<file path="config.mk">
export PLATFORM = asap7
export DESIGN_NAME = pipe_ctrl
export DESIGN_NICKNAME = d
export VERILOG_FILES = /design/src/rtl/pipe_ctrl.sv
export SDC_FILE = /design/constraint.sdc
export NUM_CORES = 1
export LEC_CHECK = 0
export ABC_CLOCK_PERIOD_IN_PS = 527
export BUFFER_PORTS_ARGS = -buffer_cell BUFx2_ASAP7_75t_R
export CAP_MARGIN = 0
export CORE_AREA = 1.2 1.2 8.2 8.4
export CORNER = TC
export CTS_CLUSTER_SIZE = 40
export DETAILED_ROUTE_END_ITERATION = 6
export DIE_AREA = 0 0 9.4 9.6
export GPL_TIMING_DRIVEN = 0
export PLACE_DENSITY = 0.95
export SLEW_MARGIN = 10
export SYNTH_ARGS = -nofsm -noshare
export SYNTH_HDL_FRONTEND = slang
export SYNTH_SLANG_ARGS = --single-unit
</file>
<file path="constraint.sdc">
# times in ps, capacitances in fF
create_clock -name clock -period 527 [get_ports clock]
set_input_delay 105.4 -clock clock [delete_from_list [all_inputs] [get_ports clock]]
set_output_delay 105.4 -clock clock [all_outputs]
set_load 1 [all_outputs]
</file>
<file path="src/rtl/pipe_ctrl.sv">
// Pipeline sequencing controller: EX/MEM destination scoreboard, load-use stall,
// ID forwarding selects, debug halt/drain/step FSM and saturating stall counter.
// Optional single-step support is built when PIPE_CTRL_STEP_EN is defined.
module pipe_ctrl (
  input  logic        clock,
  input  logic        resetn,
  input  logic [4:0]  id_rs,
  input  logic [4:0]  id_rt,
  input  logic        id_uses_rs,
  input  logic        id_uses_rt,
  input  logic        id_wreg,
  input  logic        id_m2reg,
  input  logic [4:0]  id_rn,
  input  logic        halt_req,
  input  logic        step_req,
  output logic        pc_we,
  output logic        idex_bubble,
  output logic [1:0]  fwda,
  output logic [1:0]  fwdb,
  output logic        halted,
  output logic        step_ack,
  output logic [15:0] stall_cnt
);

  typedef enum logic [1:0] {S_RUN, S_DRAIN, S_HALTED, S_STEP} state_t;

  typedef struct packed {
    logic       v;
    logic [4:0] rn;
    logic       m2reg;
  } slot_t;

  state_t     state;
  logic [1:0] dcnt;
  slot_t      ex_slot, mem_slot;
  logic       hazard, issue;

  function automatic logic hit(slot_t s, logic [4:0] r);
    return s.v && (s.rn != 5'd0) && (s.rn == r);
  endfunction

  // EX load match yields 00: that case is always covered by the load-use stall.
  function automatic logic [1:0] fsel(slot_t ex, slot_t mem, logic [4:0] r);
    if (hit(ex, r))       return ex.m2reg ? 2'b00 : 2'b01;
    else if (hit(mem, r)) return mem.m2reg ? 2'b11 : 2'b10;
    else                  return 2'b00;
  endfunction

  always_comb begin
    hazard = ex_slot.m2reg &&
             ((id_uses_rs && hit(ex_slot, id_rs)) || (id_uses_rt && hit(ex_slot, id_rt)));
    pc_we       = 1'b0;
    idex_bubble = 1'b1;
    case (state)
      S_RUN: begin
        pc_we       = ~hazard;
        idex_bubble = hazard;
      end
`ifdef PIPE_CTRL_STEP_EN
      S_STEP: begin
        pc_we       = 1'b1;
        idex_bubble = 1'b0;
      end
`endif
      default: begin
        pc_we       = 1'b0;
        idex_bubble = 1'b1;
      end
    endcase
  end

  assign issue  = pc_we & ~idex_bubble;
  assign fwda   = fsel(ex_slot, mem_slot, id_rs);
  assign fwdb   = fsel(ex_slot, mem_slot, id_rt);
  assign halted = (state == S_HALTED);

  always_ff @(posedge clock or negedge resetn) begin
    if (!resetn) begin
      ex_slot  <= '0;
      mem_slot <= '0;
    end else begin
      mem_slot <= ex_slot;
      ex_slot  <= issue ? slot_t'{v: id_wreg, rn: id_rn, m2reg: id_m2reg} : '0;
    end
  end

  always_ff @(posedge clock or negedge resetn) begin
    if (!resetn)
      stall_cnt <= '0;
    else if ((state == S_RUN) && hazard && (stall_cnt != 16'hFFFF))
      stall_cnt <= stall_cnt + 16'd1;
  end

`ifdef PIPE_CTRL_STEP_EN
  logic step_flag, step_ack_r;
  assign step_ack = step_ack_r;
`else
  logic unused_step;
  assign unused_step = step_req;
  assign step_ack    = 1'b0;
`endif

  always_ff @(posedge clock or negedge resetn) begin
    if (!resetn) begin
      state <= S_RUN;
      dcnt  <= '0;
`ifdef PIPE_CTRL_STEP_EN
      step_flag  <= 1'b0;
      step_ack_r <= 1'b0;
`endif
    end else begin
`ifdef PIPE_CTRL_STEP_EN
      step_ack_r <= 1'b0;
`endif
      case (state)
        S_RUN: begin
          if (halt_req) begin
            state <= S_DRAIN;
            dcnt  <= 2'd2;
          end
        end
        S_DRAIN: begin
          if (dcnt == 2'd0) begin
            state <= S_HALTED;
`ifdef PIPE_CTRL_STEP_EN
            step_ack_r <= step_flag;
            step_flag  <= 1'b0;
`endif
          end else begin
            dcnt <= dcnt - 2'd1;
          end
        end
        S_HALTED: begin
          if (!halt_req)
            state <= S_RUN;
`ifdef PIPE_CTRL_STEP_EN
          else if (step_req)
            state <= S_STEP;
`endif
        end
`ifdef PIPE_CTRL_STEP_EN
        S_STEP: begin
          state     <= S_DRAIN;
          dcnt      <= 2'd2;
          step_flag <= 1'b1;
        end
`endif
        default: state <= S_RUN;
      endcase
    end
  end

endmodule

</file>
Word-level counts from Yosys, hierarchy flattened. Index checks and enable logic that the tools add are counted.

Memories kept: 0. ROM bits: 0. Bits of input ports: 23. Bits in latches: 0. Output and inout port bits: 24. Logic and storage cells: 60. Register bits: 34. RAM bits: 0.

Bitwise gates (word level): 3. Reductions and logical operators: 19. Shifts and indexed selects: 0. Equal/unequal tests: 11. Add/sub/neg operators: 2. Muxes and demuxes: 16. Divide/modulo/power cells: 0. $mul: 0. $lt $le $gt $ge: 0.

Operators with widths (count): 5-bit == test (4); 2-bit two-way mux (9); 16-bit by 1-bit adder with 16-bit output, second input constant (1); 16-bit != test, second input constant (1); 1-bit logical AND (11); 5-bit nonzero test (2); 2-bit != test, second input constant (4); 7-bit two-way mux (1); 2-bit case mux with 3 select lines (1); 3-bit AND reduction (2); 2-bit zero test (2); 1-bit two-way mux (4); 2-bit case mux with 2 select lines (1); 2-bit by 1-bit == test with 1-bit output, second input constant (1); 2-bit == test, second input constant (1); 1-bit NOT (2); 2-bit nonzero test (1); 2-bit by 1-bit subtractor with 2-bit output, second input constant (1); 1-bit bitwise AND (1); 1-bit logical OR (1).

Logic depth before layout (Yosys ltp). Gate-level depths: netlist of run 1.

Word-level depth: 10. Mapped depth: 8. Mapped depth without buffers: 6.

Worst setup path after synthesis of run 1. OpenSTA, ideal clock, no wires.

Path type: input to output. From: in id_rt[3]. To: out idex_bubble. Data arrival time: 289.8 ps. Stages: 7. Path buffers: 1. Slack: 131.8 ps. Cell sequence: XOR2x2 AND3x1 AND4x2 AOI22x1 OA211x2 BUFx2 INVx1.

Cells in the longest elaborated chain, start to end: 6.

RTL lines: start: declaration (RTL line 8) `input logic [4:0] id_rt,`; 5-bit == test (RTL line 39) `return s.v && (s.rn != 5'd0) && (s.rn == r);`; 1-bit logical AND (RTL line 39); 1-bit logical AND (RTL line 51) `((id_uses_rs && hit(ex_slot, id_rs)) || (id_uses_rt && hit(ex_slot, id_rt)));`; 1-bit logical OR (RTL line 51); 1-bit logical AND (RTL line 50) `hazard = ex_slot.m2reg &&`; 1-bit two-way mux (RTL line 54) `case (state)`; end: declaration (RTL line 17) `output logic idex_bubble,`.

Every way passes these cells.

Worst setup path in the final report of run 1.
From: reg ex_slot[2] in the netlist's numbering. To: out idex_bubble.

Cells in the longest elaborated chain, start to end: 7. Elaborated cells between the ends (all ways): 11. Those cells by class: 2 x eq/ne; 1 x mux; 8 x reduce/logical.

RTL lines: start: declaration (RTL line 35) `slot_t ex_slot, mem_slot;`; start signal: assignment (RTL line 83) `ex_slot <= issue ? slot_t'{v: id_wreg, rn: id_rn, m2reg: id_m2reg} : '0;`; 5-bit nonzero test (RTL line 39); 1-bit logical AND (2 in series) (RTL line 39); 1-bit logical AND (RTL line 51); 1-bit logical OR (*) (RTL line 51); 1-bit logical AND (*) (RTL line 50); 1-bit two-way mux (*) (RTL line 54).

Mark *: on every way between the ends. The rest lies on a longest branch, timed or not.

==> results of run 1 <==
[per-stage QoR]
stage / setup WS [ps] / cells
after floorplan: 132 / 215
after global placement: 82.8 / 311
after detailed placement: 81.3 / 311
after CTS: 62.1 / 319
after global routing: 45.8 / 319
final: 63.4 / 319
[critical path: cells and delay by family, from the launching register on]
family	cells	cell delay (ps)
compound gates	2	54
xor+xnor	1	43
simple gates	2	67
flops	1	80
buf+inv	3	61
[Yosys cell counts]
cell type     n  area [um2]
DFFASRHQNx1  34        12.9
INVx1        30        1.31
XOR2x2       20        3.21
AND2x2       14        1.22
OR4x1        11        1.12
NOR2x1        9       0.787
OA21x2        7       0.714
OR3x1         6       0.525
XNOR2x2       6       0.962
AND3x1        5       0.437
OAI21x1       5       0.583
OR5x1         4       0.467
AND4x1        3       0.306
AO21x1        3       0.262
BUFx2         3       0.219
AND5x1        2       0.233
AO22x1        2       0.262
AO32x1        2       0.233
NOR3x1        2       0.321
AND4x2        1       0.117
AOI21x1       1       0.117
AOI22x1       1       0.146
BUFx3         1      0.0875
BUFx6f        1       0.146
NAND2x1       1      0.0875
OA211x2       1       0.117
OR2x2         1      0.0875
OR2x6         1       0.175
OR3x2         1       0.102
OR4x2         1       0.117
TIEHIx1       1      0.0437
TIELOx1       1      0.0437
XNOR2x1       1       0.175
[power groups by stage]
| stage | Combinational (W) | Clock [W] | Sequential [W] |
|---|---|---|---|
| floorplan | 0.0000663 | 0 | 0.0000947 |
| global placement | 0.0000788 | 0 | 0.0000971 |
| detailed placement | 0.0000801 | 0 | 0.0000976 |
| CTS | 0.0000805 | 0.0000520 | 0.0000956 |
| global route | 0.0000848 | 0.0000544 | 0.0000970 |
| finish | 0.0000806 | 0.0000516 | 0.0000955 |
[metal layers]
metal,up-vias,part of all wire,GRT usage
M5,0,0.066,0.0328
M1,734,-,-
M6,0,0,0
M2,1030,0.36,0.141
M7,-,0,0
M3,130,0.47,0.134
M4,33,0.099,0.0236
[registers in the layout (all words and copies together), names as in the netlist]
| name | cells |
|---|---|
| stall_cnt | 16 |
| dcnt | 2 |
| ex_slot | 7 |
| state | 2 |
| mem_slot | 7 |
[worst max path at each step]
stage	start	slack (ps)	cells after the start	end
floorplan	id_rt[3]	132	7	idex_bubble
global placement	id_rt[2]	83	9	idex_bubble
detailed placement	id_rs[0]	81	9	idex_bubble
CTS	ex_slot[2]	62	8	idex_bubble
global route	ex_slot[4]	46	8	idex_bubble
finish	ex_slot[2]	63	8	idex_bubble
[area by class of cell]
class,count,area (um2),share of cell area
Buffer,5,0.452,0.0130
Clock buffer,7,0.773,0.0223
Clock inverter,1,0.0729,0.00210
Inverter,30,1.31,0.0379
Multi-Input combinational cell,111,12.9,0.372
Sequential cell,34,12.9,0.372
Tap cell,52,1.52,0.0438
Tie cell,35,1.53,0.0442
Timing Repair Buffer,44,3.21,0.0926
[logic make-up after synthesis]
family / Yosys count
compound gates: 22
xor+xnor: 27
buf+inv: 35
flops: 34
other cells: 2
simple gates: 62
==> run summary, run 1 <==
Outcome - complete, no violations
IO Port Bufs - 44
Final setup fails - 0
1st-iter DRT viols - 49
Hold Slack - 53.5 ps
PnR Total Power - 0.000228 W
Crit-path max FO - 9
CTS H-tree lvls - 2
Hold Crit Class - flip-flop to flip-flop
Via count - 1927
Simple-gate share of the synthesized area - 0.221
Unrepaired setup endpoints after global routing - no
Core footprint - 48.5 um2
Placement Cell Area - 33.8 um2
Compound-Gate Fraction of Synth Area - 0.0881
Post-synthesis adder-cell area fraction - 0
Setup CP Type - flip-flop to primary output
Final Util - 0.714
Worst skew pair latency - 52 ps
CTS buffer count - 5
Worst Hold Path EP - mem_slot[6]
Filler cells - 248
Cell count after synthesis - 182
Row count - 26
Die height - 9.60 um
Full die area - 90.2 um2
Crit start category - flip-flop
Rel. slew slack - 0.541
Max Root-Sink Buffers - 2
VDD IR max - 2140 uV
WL per Instance - 1.48 um
DR WL M4 - 47 um
Final slew viol count - 0
Final hold vios - 0
WL M3 - 224 um
Mapped Avg Cell Area - 0.152 um2
Seq cells post-synth - 34
Xor-xnor portion of the synthesized cell area - 0.157
Worst-Margin Slew - 147 ps
CP most frequent cell - BUFx2
Slowest CP cell - DFFASRHQNx1
Hold_buf cts - 0
Commonest non-fill, non-tap cell in the layout - BUFx2
CTS Root Cell - BUFx2
Pwr Density - 6570 nW/um2
Max stage delay on crit path - 80 ps
Reg2Reg Setup Slack - 196 ps
Layout area overhead - 25.4%
Hold Crit Start - ex_slot[6]
Detailed Routing Iterations Pass 1 - 4
Share of layout cells above drive strength 1 - 0.412
Vias in the first global route - 1831
MaxCap Viol Count - 0
Fmax - 2.16 GHz
Tcrit/Tclk final - 0.880
WL M2 - 169 um
Unique cell type count in the Yosys netlist - 33
Postcts setup bufs - 0
Die W - 9.40 um
Leak - 25.1 nW
Fin area - 34.6 um2
Clk_skew - 5.23 ps
Setup TNS - 0 ps
FF-to-FF End - stall_cnt[4]
Seq/Total Area, Yosys - 0.466
Gate power share - 0.354
GPL Wtd Cong - 0.605
Critical Path Sink Type - primary output
Sequential cell fraction of total power - 0.419
Ant diodes - 0
Residual DRC - 0
Ports - 47
Worst path required time - 422 ps
Vias/cell - 6.04
Synth Warn # - 1
Most frequent cells in the layout - BUFx2, DFFASRHQNx1, TIEHIx1
Net Sw Frac - 0.332
P_int - 0.000152 W
Final nets - 289
Reg2reg path depth - 7
Largest net degree at the start of global routing - 35
TritonCTS Sinks - 34
GRT Total Usage - 0.0675
Period minus WS final - 464 ps
Critical Path AT - 358 ps
Clk pwr share - 0.227
PostCTS Resize Cnt - 0
Hold Path Stages - 1
Total Wirelength - 473 um
Main combinational cell family by area after synthesis - simple AND/OR/NAND/NOR gates
Post-DRT Antenna Nets - 0
Post-synthesis cell area - 27.6 um2
Gr ovfl total - 0
Post-DP HPWL - 379 um
Clock input transition at the sequential cells of the worst setup and hold paths - 33 ps
Psw - 0.0000757 W
RR Startpoint - ex_slot[2]
First-pass GRT wire length - 780 um
Initial Util - 0.569
TritonCTS clock tree - done
CP Cell Sequence - XOR2x2, AND3x1, AND4x1, AOI22x1, OA211x2, BUFx2, INVx1, BUFx2
No activity file was read; power rests on OpenSTA's default activity.
==> inputs of run 2 (changes only) <==
--- a/config.mk
+++ b/config.mk
@@ -8,11 +8,11 @@
 export ABC_CLOCK_PERIOD_IN_PS = 527
 export BUFFER_PORTS_ARGS = -buffer_cell BUFx2_ASAP7_75t_R
 export CAP_MARGIN = 0
-export CORE_AREA = 1.2 1.2 8.2 8.4
+export CORE_AREA = 1.2 1.2 6.2 11.2
 export CORNER = TC
 export CTS_CLUSTER_SIZE = 40
 export DETAILED_ROUTE_END_ITERATION = 6
-export DIE_AREA = 0 0 9.4 9.6
+export DIE_AREA = 0 0 7.4 12.4
 export GPL_TIMING_DRIVEN = 0
 export PLACE_DENSITY = 0.95
 export SLEW_MARGIN = 10
==> run 2 against run 1 <==
Effect of this change:
- combinational power about the same
- clock power grew 2%
- sequential share of layout area down 0.66 points
- first-iteration DRC count shrank 49%
- flip-flop and latch count did not move
- critical path depth is the same
- die area rose by 1.7%
- count of clock-buffer cells in the layout rose by 1
- non-clock buffer count unchanged
- sequential power barely moved
==> run summary, run 2 (same netlist as run 1, synthesis figures left out) <==
Ant diodes - 0 (unchanged)
Gr ovfl total - 0 (unchanged)
GRT Total Usage - 0.0757 (+0.00827)
Initial Util - 0.578 (+0.00904)
End of the critical path - idex_bubble
Pwr Density - 6490 nW/um2 (-1.3%)
Top reg by flops - stall_cnt
First-pass GRT wire length - 868 um (+11%)
Reg2Reg Setup Slack - 194 ps (about the same)
Worst skew pair latency - 50 ps (about the same)
Final non-filler cell total - 339 (+6.3%)
Reg2reg path depth - 6 (-1)
Share of layout cells above drive strength 1 - 0.412 (unchanged)
Tcrit/Tclk final - 0.879 (about the same)
Period minus WS final - 463 ps (-0.252 ps)
Critical Path Sink Type - primary output
Commonest non-fill, non-tap cell in the layout - BUFx2
Row count - 36 (+38%)
Clk_skew - 4.06 ps (-1.17 ps)
MaxCap Viol Count - 0 (unchanged)
Crit-path max FO - 9 (unchanged)
Final slew viol count - 0 (unchanged)
Clock input transition at the sequential cells of the worst setup and hold paths - 30 ps (-3 ps)
GPL Wtd Cong - 0.507 (-16%)
Unrepaired setup endpoints after global routing - no
Core footprint - 47.8 um2 (-1.6%)
Setup TNS - 0 ps (unchanged)
Largest net degree at the start of global routing - 35 (unchanged)
Fmax - 2.16 GHz (about the same)
1st-iter DRT viols - 25 (-49%)
FF-to-FF End - stall_cnt[7]
Critical Path AT - 358 ps (about the same)
Final nets - 289 (unchanged)
Detailed Routing Iterations Pass 1 - 3 (-1)
CTS Root Cell - BUFx2
CTS H-tree lvls - 2 (unchanged)
Hold_buf cts - 0 (unchanged)
IO Port Bufs - 44 (unchanged)
Worst-Margin Slew - 148 ps (+1.09 ps)
Most frequent cells in the layout - BUFx2, DFFASRHQNx1, TIEHIx1
Leak - 25.1 nW (+0.10%)
WL per Instance - 1.55 um (+4.2%)
Die W - 7.40 um (-21%)
Layout area overhead - 27.7%
Final setup fails - 0 (unchanged)
VDD IR max - 2920 uV (+37%)
Filler cells - 209 (-16%)
Post-DP HPWL - 432 um (+14%)
Vias in the first global route - 1988 (+8.6%)
Ports - 47 (unchanged)
Vias/cell - 5.64 (-6.7%)
Crit start category - flip-flop
Max FFs per register - 16 (unchanged)
Post-DRT Antenna Nets - 0 (unchanged)
CTS buffer count - 5 (unchanged)
Outcome - complete, no violations
Top flop regs - stall_cnt (16), ex_slot (7), mem_slot (7)
Residual DRC - 0 (unchanged)
Die height - 12.4 um (+29%)
Final hold vios - 0 (unchanged)
Placed instance count - 331 (+6.4%)
Max Root-Sink Buffers - 2 (unchanged)
Rel. slew slack - 0.538 (-0.00342)
Crit path launch - ex_slot[4]
Via count - 1911 (-0.83%)
Total Wirelength - 524 um (+11%)
TritonCTS clock tree - done
Full die area - 91.8 um2 (+1.7%)
Setup CP Type - flip-flop to primary output
Worst path required time - 422 ps (about the same)
RR Startpoint - stall_cnt[0]
Final Util - 0.738 (+0.0245)
Postcts setup bufs - 0 (unchanged)
TritonCTS Sinks - 34 (unchanged)
Hold Crit Class - flip-flop to flip-flop
PostCTS Resize Cnt - 0 (unchanged)
-- run 2: cell types whose count changed in the layout (fill, tap and decap cells not counted) --
cell    previous run  this run
INVx3              1         0
BUFx8              0         3
BUFx10             2         0
-- run 2: through the flow --
stage | area, um2 | hold WS [ps] | setup slack (ps) | power, W
after floorplan | 29.1 | 53.2 | 132 | 0.000161
after global placement | 34.4 | 55.9 | 80.4 | 0.000176
after detailed placement | 34.4 | 55.9 | 79.4 | 0.000178
after CTS | 35.3 | 51.0 | 64.0 | 0.000229
after global routing | 35.3 | 53.4 | 49.6 | 0.000237
final | 35.3 | 51.2 | 63.7 | 0.000229
-- run 2: worst min path at each step --
| stage | startpoint | endpoint | cells after the start |
|---|---|---|---|
| 2_1_floorplan | ex_slot[6] | mem_slot[6] | 1 |
| 3_3_place_gp | ex_slot[6] | mem_slot[6] | 1 |
| 3_5_place_dp | ex_slot[6] | mem_slot[6] | 1 |
| 4_1_cts | ex_slot[6] | mem_slot[6] | 1 |
| 5_1_grt | ex_slot[6] | mem_slot[6] | 1 |
| 6_report | ex_slot[6] | mem_slot[6] | 1 |
-- run 2: worst max-delay path: stages, from the launching register on --
cell,delay (ps)
DFFASRHQNx1,78
XOR2x2,42
AND3x1,24
AND4x1,45
AOI22x1,20
OA211x2,35
BUFx2,29
INVx1,12
BUFx2,19
-- run 2: routing by layer --
layer,wire [um],up-vias,GRT usage
M1,-,733,-
M2,136,1036,0.123
M3,301,114,0.176
M4,48,28,0.0305
M5,37,0,0.0348
M6,0,0,0
M7,0,-,0
-- run 2: power by group --
part / leakage, nW / internal (W) / switching [W]
registers: 5.47 / 0.0000779 / 0.0000176
logic: 18.6 / 0.0000479 / 0.0000328
clock network: 1.06 / 0.0000286 / 0.0000240
-- run 2: area by class of cell --
cell class | count | area, um2 | share of cell area
plain buffers | 5 | 0.452 | 0.0128
repair buffers | 44 | 3.21 | 0.0909
tie cells | 35 | 1.53 | 0.0434
flip-flops and latches | 34 | 12.9 | 0.365
multi-input cells | 111 | 12.9 | 0.365
well taps | 72 | 2.10 | 0.0595
clock buffers | 8 | 0.889 | 0.0252
inverters | 30 | 1.31 | 0.0372
==> inputs of run 3 (changes only) <==
==> constraint.sdc (replaced) <==
# times in ps, capacitances in fF
create_clock -name clock -period 527 [get_ports clock]
set_input_delay 26.35 -clock clock [delete_from_list [all_inputs] [get_ports clock]]
set_output_delay 26.35 -clock clock [all_outputs]
set_load 1 [all_outputs]
==> run 3 against run 2 <==
Effect of this change:
- wire length up 2.9%
- setup slack better by 79 ps
- count of clock-buffer cells in the layout unchanged
- via count up 2.9%
- first-iteration DRC count up 44%
- sequential share of layout area down 0.67 points
- sequential power about the same
==> run summary, run 3 (same netlist as run 1, synthesis figures left out) <==
Outcome - complete, no violations
Commonest non-fill, non-tap cell in the layout - BUFx2
Final slew viol count - 0 (unchanged)
VDD IR max - 2930 uV (+0.30%)
Hold Crit Class - input pin to flip-flop
Worst skew pair latency - 51 ps (about the same)
Pwr Density - 6400 nW/um2 (-1.3%)
Largest net degree at the start of global routing - 35 (unchanged)
TritonCTS Sinks - 34 (unchanged)
Period minus WS final - 384 ps (-79.0 ps)
IO Port Bufs - 44 (unchanged)
Crit start category - flip-flop
GRT Total Usage - 0.0767 (+0.000959)
Final hold vios - 0 (unchanged)
Multi-input gate area - 12.9 um2 (unchanged)
Initial Util - 0.578 (unchanged)
Critical Path Sink Type - primary output
Unrepaired setup endpoints after global routing - no
Leak - 25.7 nW (+2.4%)
Fmax - 2.60 GHz (+21%)
Crit-path max FO - 9 (unchanged)
CP most frequent cell - BUFx2
Top flop regs - stall_cnt (16), ex_slot (7), mem_slot (7)
Row count - 36 (unchanged)
Layout area overhead - 30.0%
CP Buf/Inv Count - 3 (unchanged)
CTS buffer count - 5 (unchanged)
Critical Path AT - 358 ps (about the same)
GPL Wtd Cong - 0.507 (unchanged)
Worst-Margin Slew - 147 ps (-1.36 ps)
Share of layout cells above drive strength 1 - 0.431 (+0.0192)
Ports - 47 (unchanged)
Max Root-Sink Buffers - 2 (unchanged)
Ant diodes - 0 (unchanged)
CTS Root Cell - BUFx2
Via count - 1966 (+2.9%)
Max stage delay on crit path - 78 ps (about the same)
CTS H-tree lvls - 2 (unchanged)
Total Wirelength - 539 um (+2.9%)
Clk_skew - 4.36 ps (+0.305 ps)
Core footprint - 47.8 um2 (unchanged)
Final setup fails - 0 (unchanged)
Clock input transition at the sequential cells of the worst setup and hold paths - 30 ps (about the same)
Filler cells - 210 (+0.48%)
Full die area - 91.8 um2 (unchanged)
Worst path required time - 501 ps (+79 ps)
Die W - 7.40 um (unchanged)
Rel. slew slack - 0.542 (+0.00424)
Tcrit/Tclk final - 0.729 (-0.150)
Post-DRT Antenna Nets - 0 (unchanged)
Top reg by flops - stall_cnt
Setup TNS - 0 ps (unchanged)
Slowest CP cell - DFFASRHQNx1
Final nets - 298 (+3.1%)
Setup CP Type - flip-flop to primary output
Crit path max-delay family - flip-flops
Final Util - 0.752 (+0.0137)
Post-DP HPWL - 432 um (unchanged)
CP Cell Sequence - XOR2x2, AND3x1, AND4x1, AOI22x1, OA211x2, BUFx2, INVx1, BUFx2
Gr ovfl total - 0 (unchanged)
Vias in the first global route - 2038 (+2.5%)
Most frequent cells in the layout - BUFx2, DFFASRHQNx1, TIEHIx1
Vias/cell - 5.65 (+0.22%)
WL per Instance - 1.55 um (+0.20%)
Die height - 12.4 um (unchanged)
TritonCTS clock tree - done
Residual DRC - 0 (unchanged)
Postcts setup bufs - 0 (unchanged)
1st-iter DRT viols - 36 (+44%)
Max FFs per register - 16 (unchanged)
First-pass GRT wire length - 888 um (+2.3%)
Detailed Routing Iterations Pass 1 - 2 (-1)
FF+latch area - 12.9 um2 (unchanged)
MaxCap Viol Count - 0 (unchanged)
-- run 3: cell types whose count changed in the layout (fill, tap and decap cells not counted), sizes merged --
cell / change
BUF: +9
-- run 3: report_power, final --
part	leakage, nW	internal (W)	total (W)	switching [W]
Combinational	19.2	0.0000488	0.0000820	0.0000332
Clock	1.06	0.0000286	0.0000526	0.0000240
Sequential	5.47	0.0000779	0.0000955	0.0000176
Total	25.7	0.000155	0.000230	0.0000748
-- run 3: through the flow --
| stage | power, W | hold WS (ps) | cell area [um2] | setup WS [ps] | instances |
|---|---|---|---|---|---|
| after global placement | 0.000176 | 50.0 | 34.4 | 205 | 331 |
| final | 0.000230 | 6.62 | 35.9 | 143 | 348 |
| after floorplan | 0.000161 | 5.19 | 29.1 | 221 | 215 |
| after global routing | 0.000238 | 2.61 | 35.9 | 129 | 348 |
| after detailed placement | 0.000178 | 50.1 | 34.4 | 202 | 331 |
| after CTS | 0.000230 | 6.20 | 35.9 | 143 | 348 |
-- run 3: final timing paths --
kind | to | cells after the start | start | slack, ps
max in group asynchronous | stall_cnt[1] | 2 | resetn | 481
min | ex_slot[4] | 3 | id_rn[3] | 7
max reg2reg | stall_cnt[7] | 6 | stall_cnt[3] | 192
max | idex_bubble | 8 | ex_slot[2] | 143
min in group asynchronous | stall_cnt[15] | 2 | resetn | 12
min reg2reg | mem_slot[6] | 1 | ex_slot[6] | 50
-- run 3: worst reg2reg max path: cells and delay by family, from the launching register on --
| kind | cells | stage delay (ps) |
|---|---|---|
| DFF | 1 | 77 |
| and+or+nand+nor | 5 | 217 |
| xor gates and xnor gates | 1 | 25 |
-- run 3: timing repair --
item	in CTS	in global routing
endpoints found under the setup margin	0	0
hold buffers	9	0
hold endpoints to repair	19	0
gates resized for setup	0	0
-- run 3: per-layer routing --
metal  wire [um]  global-route usage
M7             0                   0
M6             0                   0
M5            31              0.0294
M4            46              0.0300
M3           317               0.183
M2           142               0.124
-- run 3: cell type report --
cell class / instances / area share
Sequential cell: 34 / 0.359
Multi-Input combinational cell: 111 / 0.359
Timing Repair Buffer: 53 / 0.108
Tap cell: 72 / 0.0584
Tie cell: 35 / 0.0426
Inverter: 30 / 0.0365
Clock buffer: 8 / 0.0248
Buffer: 5 / 0.0126
